===== src/rtl/hier_leaf_pkg.sv =====
// Shared widths and the tag-insertion helper for the hierarchy leaf FIFO.
// The helper works on a fixed maximum payload width so every leaf variant shares it.
package hier_leaf_pkg;

  localparam int TAG_W      = 8;
  localparam int CNT_W      = 16;
  localparam int MAX_DATA_W = 128;

  // Places tag directly above the low data_w payload bits; callers keep data_w < MAX_DATA_W.
  function automatic logic [TAG_W+MAX_DATA_W-1:0] tag_word(
    input logic [TAG_W-1:0]      tag,
    input logic [MAX_DATA_W-1:0] payload,
    input int                    data_w
  );
    logic [TAG_W+MAX_DATA_W-1:0] tag_ext;
    tag_ext = {{MAX_DATA_W{1'b0}}, tag};
    return (tag_ext << data_w) | {{TAG_W{1'b0}}, payload};
  endfunction

endpackage


===== src/rtl/hier_leaf_ptr_ctrl.sv =====
// Read/write pointer, occupancy and full/empty tracking for the leaf FIFO.
// Pointers carry one extra wrap bit so full and empty are distinguishable.
module hier_leaf_ptr_ctrl #(
  parameter int DEPTH = 4
) (
  input  logic                       clk,
  input  logic                       rst_n,
  input  logic                       flush,
  input  logic                       push_req,
  input  logic                       pop_req,
  output logic                       push,
  output logic                       pop,
  output logic [$clog2(DEPTH)-1:0]   wr_idx,
  output logic [$clog2(DEPTH)-1:0]   rd_idx,
  output logic [$clog2(DEPTH):0]     level,
  output logic                       full,
  output logic                       empty
);

  localparam int IDX_W = $clog2(DEPTH);

  logic [IDX_W:0] wr_ptr;
  logic [IDX_W:0] rd_ptr;

  assign empty  = (wr_ptr == rd_ptr);
  assign full   = (wr_ptr[IDX_W-1:0] == rd_ptr[IDX_W-1:0]) && (wr_ptr[IDX_W] != rd_ptr[IDX_W]);
  // Both qualifiers use registered state only, so a pop never frees space in the same cycle.
  assign push   = push_req && !full;
  assign pop    = pop_req && !empty;
  assign wr_idx = wr_ptr[IDX_W-1:0];
  assign rd_idx = rd_ptr[IDX_W-1:0];
  assign level  = wr_ptr - rd_ptr;

  always_ff @(posedge clk or negedge rst_n) begin
    if (!rst_n) begin
      wr_ptr <= '0;
      rd_ptr <= '0;
    end else if (flush) begin
      wr_ptr <= '0;
      rd_ptr <= '0;
    end else begin
      if (push) wr_ptr <= wr_ptr + 1'b1;
      if (pop)  rd_ptr <= rd_ptr + 1'b1;
    end
  end

endmodule


===== src/rtl/hier_leaf_tag_fifo.sv =====
// Leaf payload: small FIFO that tags every word with a per-instance LEAF_ID
// and counts delivered words.
module hier_leaf_tag_fifo
  import hier_leaf_pkg::*;
#(
  parameter int DATA_W  = 16,
  parameter int DEPTH   = 4,
  parameter int LEAF_ID = 0
) (
  input  logic                      clk,
  input  logic                      rst_n,
  input  logic                      flush,
  input  logic                      in_valid,
  output logic                      in_ready,
  input  logic [DATA_W-1:0]         in_data,
  output logic                      out_valid,
  input  logic                      out_ready,
  output logic [DATA_W+TAG_W-1:0]   out_data,
  output logic [$clog2(DEPTH):0]    level,
  output logic [CNT_W-1:0]          pkt_cnt
);

  localparam int IDX_W = $clog2(DEPTH);
  localparam logic [TAG_W-1:0] TAG = LEAF_ID[TAG_W-1:0];

  // Handshake: a word moves on a rising edge where valid && ready; valid must not
  // depend on ready, and ready/valid here come from registered occupancy only.
  logic                     push;
  logic                     pop;
  logic                     full;
  logic                     empty;
  logic [IDX_W-1:0]         wr_idx;
  logic [IDX_W-1:0]         rd_idx;
  logic [DATA_W-1:0]        mem [DEPTH];
  logic [DATA_W-1:0]        head;
  logic [TAG_W+MAX_DATA_W-1:0] tagged_wide;
  logic [CNT_W-1:0]         pkt_cnt_q;
  logic                     unused_hi;

  hier_leaf_ptr_ctrl #(.DEPTH(DEPTH)) u_ptr_ctrl (
    .clk      (clk),
    .rst_n    (rst_n),
    .flush    (flush),
    .push_req (in_valid),
    .pop_req  (out_ready),
    .push     (push),
    .pop      (pop),
    .wr_idx   (wr_idx),
    .rd_idx   (rd_idx),
    .level    (level),
    .full     (full),
    .empty    (empty)
  );

  always_ff @(posedge clk) begin
    if (push && !flush) mem[wr_idx] <= in_data;
  end

  always_ff @(posedge clk or negedge rst_n) begin
    if (!rst_n)              pkt_cnt_q <= '0;
    else if (pop && !flush)  pkt_cnt_q <= pkt_cnt_q + 1'b1;
  end

  assign in_ready    = !full;
  assign out_valid   = !empty;
  assign head        = mem[rd_idx];
  assign tagged_wide = tag_word(TAG, {{(MAX_DATA_W-DATA_W){1'b0}}, head}, DATA_W);
  // Gating keeps out_data at zero while empty, since storage itself is never reset.
  assign out_data    = out_valid ? tagged_wide[DATA_W+TAG_W-1:0] : '0;
  assign unused_hi   = ^tagged_wide[TAG_W+MAX_DATA_W-1:DATA_W+TAG_W];
  assign pkt_cnt     = pkt_cnt_q;

endmodule


===== config.mk =====
export PLATFORM = asap7
export DESIGN_NAME = hier_leaf_tag_fifo
export DESIGN_NICKNAME = d
export VERILOG_FILES = /design/src/rtl/hier_leaf_pkg.sv /design/src/rtl/hier_leaf_ptr_ctrl.sv /design/src/rtl/hier_leaf_tag_fifo.sv
export SDC_FILE = /design/constraint.sdc
export NUM_CORES = 1
export LEC_CHECK = 0
export ABC_CLOCK_PERIOD_IN_PS = 375
export BUFFER_PORTS_ARGS = -buffer_cell BUFx2_ASAP7_75t_R
export CAP_MARGIN = 20
export CORE_ASPECT_RATIO = 2
export CORE_MARGIN = 1
export CORE_UTILIZATION = 48
export CORNER = TC
export CTS_BUF_LIST = BUFx16f_ASAP7_75t_R
export DETAILED_ROUTE_END_ITERATION = 10
export PLACE_DENSITY = 0.7
export SETUP_SLACK_MARGIN = 10.0
export SYNTH_ARGS = -nofsm -noshare
export SYNTH_HDL_FRONTEND = slang
export SYNTH_SLANG_ARGS = --single-unit

===== constraint.sdc =====
# times in ps, capacitances in fF
create_clock -name clk -period 375 [get_ports clk]
set_input_delay 112.5 -clock clk [delete_from_list [all_inputs] [get_ports clk]]
set_output_delay 112.5 -clock clk [all_outputs]
set_load 1 [all_outputs]

==> metrics.yaml, run 1 <==
status: "complete, but fails checks"
failed_checks: "negative setup slack"
whs_path_depth: 2
arrival_ps: 267
yosysWarnings: 1
slew_violations: 0
start_util: 0.486
critical_path_required_ps: 263
drive_gt1_frac: 0.316
nNetsFinal: 611
busiest_layer: "M3"
first_global_vias: 4159
maxSlewHeadroom: 0.689
r2r_slack_ps: 18
grt_pass1_wl_um: 2000
yosysTopAreaCell: "DFFHQNx1"
powerDensity_mw_per_mm2: 14100
grt_usage: 0.0848
synth-xor-area-share: 0.0521
syn_avg_cell_area_um2: 0.127
startpoint: "u_ptr_ctrl.rd_ptr[1]"
viasPerCell: 6.34
drt-total-wl_um: 1250
period_share: 1.01
wl_m4_um: 97
hold_path_class: "flip-flop to flip-flop"
use_m3: 0.181
min-delay-start: "mem[2][6]"
vias: 4525
finalCriticalPeriod_ps: 379
synth_area_um2: 63.8
layout_setup_ws_ps: -4.10
use_m2: 0.181
rows: 60
io_buffers: 57
clkSinkCount: 86
hpwl_um: 819
globalplace.congestion: 0.527
worst_pin_slew_ps: 99.6
final_common_cell: "INVx1"
syn-instance-count: 502
postSynth.asyncResetShare: 0.256
mostFrequentLayoutCells: "85 x INVx1, 65 x AO21x1, 64 x DFFHQNx1, 52 x BUFx2, 51 x AND3x1"
die_area_um2: 186
cts_tree: "built"
path_clk_slew_ps: 12
hold_viol_final: 0
core_um2: 131
synth_comb_area_leader: "compound AO/OA/AOI/OAI gates"
grt_use_m4: 0.0211
worstPathMaxFanout: 22
rsz0062_at_grt: "yes"
numCtsBuffers: 9
htree_num_levels: 3
power_mw: 1.09
antenna_cells: 0
synth-simple-area-share: 0.181
grt_max_degree: 63
die_h_um: 18.3
synth_seq_cells: 86
drc: 0
netlist.area_leader.share: 0.293
leakage_nw: 67.0
fmax_mhz: 2640
r2r-start: "u_ptr_ctrl.rd_ptr[1]"
drtIter0Drc: 76
synth.distinct_cells: 35
endpoint_kind: "primary output"
dr_wl_m3_um: 664
die_w_um: 10.1
ff2ff_path_depth: 9
holdWs_ps: 64.6
crit_path_max_incr_delay_ps: 67
synth_ff_type: "DFFHQNx1"
startpoint_type: "flip-flop"
synth_fa_ha_area_frac: 0.00320
ioPinCount: 66
path_cells: "BUFx6f, BUFx12f, NAND2x1, OA211x2, OA21x2, BUFx2"
synth.area.top_cells: "DFFHQNx1 29%, DFFASRHQNx1 13%, AO21x1 8.9%, AND3x1 7.0%, OA211x2 6.0%"
synth_compound_area_frac: 0.223
syn_to_final_growth_pct: 21.0
ant_nets: 0
ctsRootBufferMaster: "BUFx16f"
critical_path_class: "flip-flop to primary output"
dr.pass1.iters: 4
cts_buffer_depth: 2
clock_latency_ps: 48
drt-m2-wl_um: 441
report.final.setup_viol: 15
drv_cap: 0
ys_seq_area_frac: 0.424
grt_overflow: 0
ir_worst_vdd_mv: 4.64
skew_ps: 4.04
wire_per_inst_um: 1.75
dp_slack_ps: 27.0
cp_slowest_cell: "DFFASRHQNx1"
==> metrics by stage <==
step	setup TNS, ps	instance area (µm²)	utilization	cells
global route	-136	77.1	0.588	714
finish	-32.7	77.1	0.588	714
detailed placement	0	71.0	0.541	684
CTS	-40.5	76.6	0.584	711
floorplan	0	65.0	-	530
global placement	0	71.0	0.541	684
==> timing repair <==
item | 4_1_cts | 5_1_grt
pin swaps | 6 | 6
gates cloned | 2 | 1
setup buffers | 9 | 2
gates resized for setup | 18 | 11
hold buffers | 0 | 0
setup endpoints to repair | 19 | 19
==> worst max-delay path, delay by kind of cell (launching register included) <==
family          cells  cell delay (ps)
buf+inv             3               74
flops               1               67
compound gates      2               60
simple gates        1               10
==> metal layers <==
layer	part of all wire	vias to the layer above
M7	0	-
M3	0.53	246
M4	0.077	55
M1	-	1788
M2	0.35	2436
M5	0.038	0
M6	0	0
==> registers in the layout (all words and copies together) (netlist names) <==
register	flops
mem	64
pkt_cnt	16
u_ptr_ctrl.wr_ptr	3
u_ptr_ctrl.rd_ptr	3
==> final timing paths <==
path	end
max	out_data[11]
min	mem[2][6]
max reg2reg	mem[2][14]
min reg2reg	mem[2][6]
max in group asynchronous	pkt_cnt[8]
min in group asynchronous	pkt_cnt[3]
==> power breakdown <==
part           leakage [nW]  internal [mW]  switching (mW)  total, mW
Combinational          43.2          0.189           0.147      0.336
Clock                  5.70          0.191           0.120      0.311
Sequential             18.2          0.387          0.0516      0.438
==> area by class of cell <==
cell class                      count  area [µm²]
Clock inverter                      6       0.729
Clock buffer                       10        3.21
Timing Repair Buffer               89        8.11
Sequential cell                    86        27.0
Inverter                           88        3.92
Tie cell                           30        1.31
Tap cell                          120        3.50
Fill cell                         760        54.1
Multi-Input combinational cell    285        29.3
==> cell families after synthesis <==
group | after synthesis
AOI/OAI and AO/OA | 139
xor gates and xnor gates | 20
adders and majority gates | 1
buffers and inverters | 129
DFF | 86
other | 2
and+or+nand+nor | 125
==> cell usage after synthesis (all sizes together), types with 2 or more instances <==
cell / n
AND2: 5
AND3: 52
AND4: 3
AO21: 65
AOI21: 17
BUF: 41
DFFASRHQN: 22
DFFHQN: 64
INV: 88
NAND2: 36
NOR2: 2
OA21: 18
OA211: 33
OAI21: 4
OR3: 12
OR4: 8
OR5: 5
XNOR2: 19
(Power assumes the default switching activity.)
==> run 2: changes to the inputs <==
Settings changed: GPL_TIMING_DRIVEN set to 0, SETUP_SLACK_MARGIN 10.0 to unset.
==> run 2 against run 1 <==
The flow still finishes with violations (negative setup slack). Count of clock-buffer cells in the layout unchanged. Clock power about the same. Sequential share of layout area decreased by 1.1 points. Sequential power about the same. Global-route usage is 0.85 points higher. Cell area increased by 3.3%. Final cell count increased by 3.6%. Sequential cell count unchanged. Power up 2.7%. Non-clock buffer count up 26. Core utilization increased by 1.9 points. Via count grew 2.9%. Critical endpoint is now out_data[14]. Largest cell class unchanged.
==> metrics.yaml, run 2 (synthesis gave the netlist of run 1 again) <==
grt_max_degree: 23
critical_path_class: "flip-flop to primary output"
powerDensity_mw_per_mm2: 14000
mostFrequentLayoutCells: "85 x INVx1, 65 x AO21x1, 64 x DFFHQNx1, 57 x BUFx2, 50 x AND3x1"
finalCriticalPeriod_ps: 386
startpoint_type: "flip-flop"
cp_common_cell: "BUFx3"
nNetsFinal: 637
path_cells: "BUFx3, XNOR2x1, AND3x4, INVx4, BUFx6f, OA21x2, BUFx3"
crit_path_max_incr_delay_ps: 63
clkSinkCount: 86
vias: 4655
fmax_mhz: 2590
endpoint_kind: "primary output"
syn_to_final_growth_pct: 25.0
die_w_um: 10.1
leakage_nw: 72.5
slew_violations: 0
viasPerCell: 6.29
layout_setup_ws_ps: -11.0
max_flop_register: "mem"
cts_tree: "built"
path_clk_slew_ps: 11
arrival_ps: 273
worstPathMaxFanout: 5
hpwl_um: 947
clock_latency_ps: 50
die_h_um: 18.3
hold_path_class: "flip-flop to flip-flop"
skew_ps: 5.84
grt_pass1_wl_um: 2150
cp_slowest_cell: "DFFASRHQNx1"
wire_per_inst_um: 1.87
finalSetupTns_ps: -136
die_area_um2: 186
r2r-start: "u_ptr_ctrl.rd_ptr[0]"
io_buffers: 57
nFillCells: 736
final_common_cell: "INVx1"
core_um2: 131
start_util: 0.486
largest_reg_flops: 64
ioPinCount: 66
rsz0062_at_grt: "yes"
post_dp_cell_area_um2: 72.6
grt_usage: 0.0933
worst_pin_slew_ps: 96.9
drv_cap: 0
first_global_vias: 4275
cts_buffer_depth: 2
failed_checks: "negative setup slack"
report.final.setup_viol: 17
status: "complete, but fails checks"
period_share: 1.03
cts_hold_buffers: 0
numCtsBuffers: 9
globalplace.congestion: 0.561
drive_gt1_frac: 0.348
startpoint: "u_ptr_ctrl.rd_ptr[0]"
rows: 60
critical_path_required_ps: 263
ant_nets: 0
hold_viol_final: 0
postLayoutCellArea_um2: 79.7
min-delay-start: "pkt_cnt[15]"
dr.pass1.iters: 4
maxSlewHeadroom: 0.697
grt_overflow: 0
ir_worst_vdd_mv: 5.60
holdWs_ps: 64.9
power_mw: 1.11
htree_num_levels: 3
antenna_cells: 0
ctsRootBufferMaster: "BUFx16f"
drc: 0
drtIter0Drc: 118
drt-total-wl_um: 1380
utilization: 0.607
[run 2: repair_timing]
item                                    4_1_cts  5_1_grt
pin swaps                                     4        3
setup buffers                                11        6
endpoints found under the setup margin       20       20
gates resized for setup                      55        7
cloned                                        1        0
[run 2: worst paths after layout]
path                       slack, ps                   end  cells after the start
max                              -11          out_data[14]                      7
max reg2reg                       32            mem[2][14]                      9
min                               65           pkt_cnt[15]                      2
min reg2reg                       65           pkt_cnt[15]                      2
min in group asynchronous         73            pkt_cnt[2]                      1
max in group asynchronous        273  u_ptr_ctrl.wr_ptr[0]                      1
[run 2: cell type report]
type | count | area [µm²] | share of cell area
Tie cell | 30 | 1.31 | 0.0165
Tap cell | 120 | 3.50 | 0.0439
Timing Repair Buffer | 75 | 6.23 | 0.0781
Buffer | 40 | 4.40 | 0.0553
Clock buffer | 10 | 3.21 | 0.0403
Sequential cell | 86 | 27.0 | 0.339
Multi-Input combinational cell | 285 | 29.5 | 0.371
Inverter | 88 | 3.98 | 0.0500
Clock inverter | 6 | 0.525 | 0.00659
[run 2: routing by layer]
layer,wire length [µm],track usage,vias up
M5,49,0.0313,0
M1,-,-,1839
M2,490,0.214,2501
M7,0,0,-
M6,0,0,0
M3,706,0.188,259
M4,134,0.0240,56
[run 2: per-stage QoR]
step | setup slack, ps | cells
6_report | -11.0 | 740
2_1_floorplan | 18.3 | 530
5_1_grt | -18.3 | 740
3_5_place_dp | -30.8 | 707
4_1_cts | -15.0 | 734
3_3_place_gp | -29.3 | 707
[run 2: critical path: cells and delay by family (launching register included)]
kind,cells,cell delay [ps]
buf+inv,4,75
flops,1,63
simple gates,1,33
xor+xnor,1,27
compound gates,1,23
[run 2: power by group]
| group | leakage [nW] | internal (mW) | switching (mW) |
|---|---|---|---|
| logic | 48.6 | 0.208 | 0.155 |
| clock network | 5.73 | 0.191 | 0.122 |
| registers | 18.2 | 0.387 | 0.0516 |
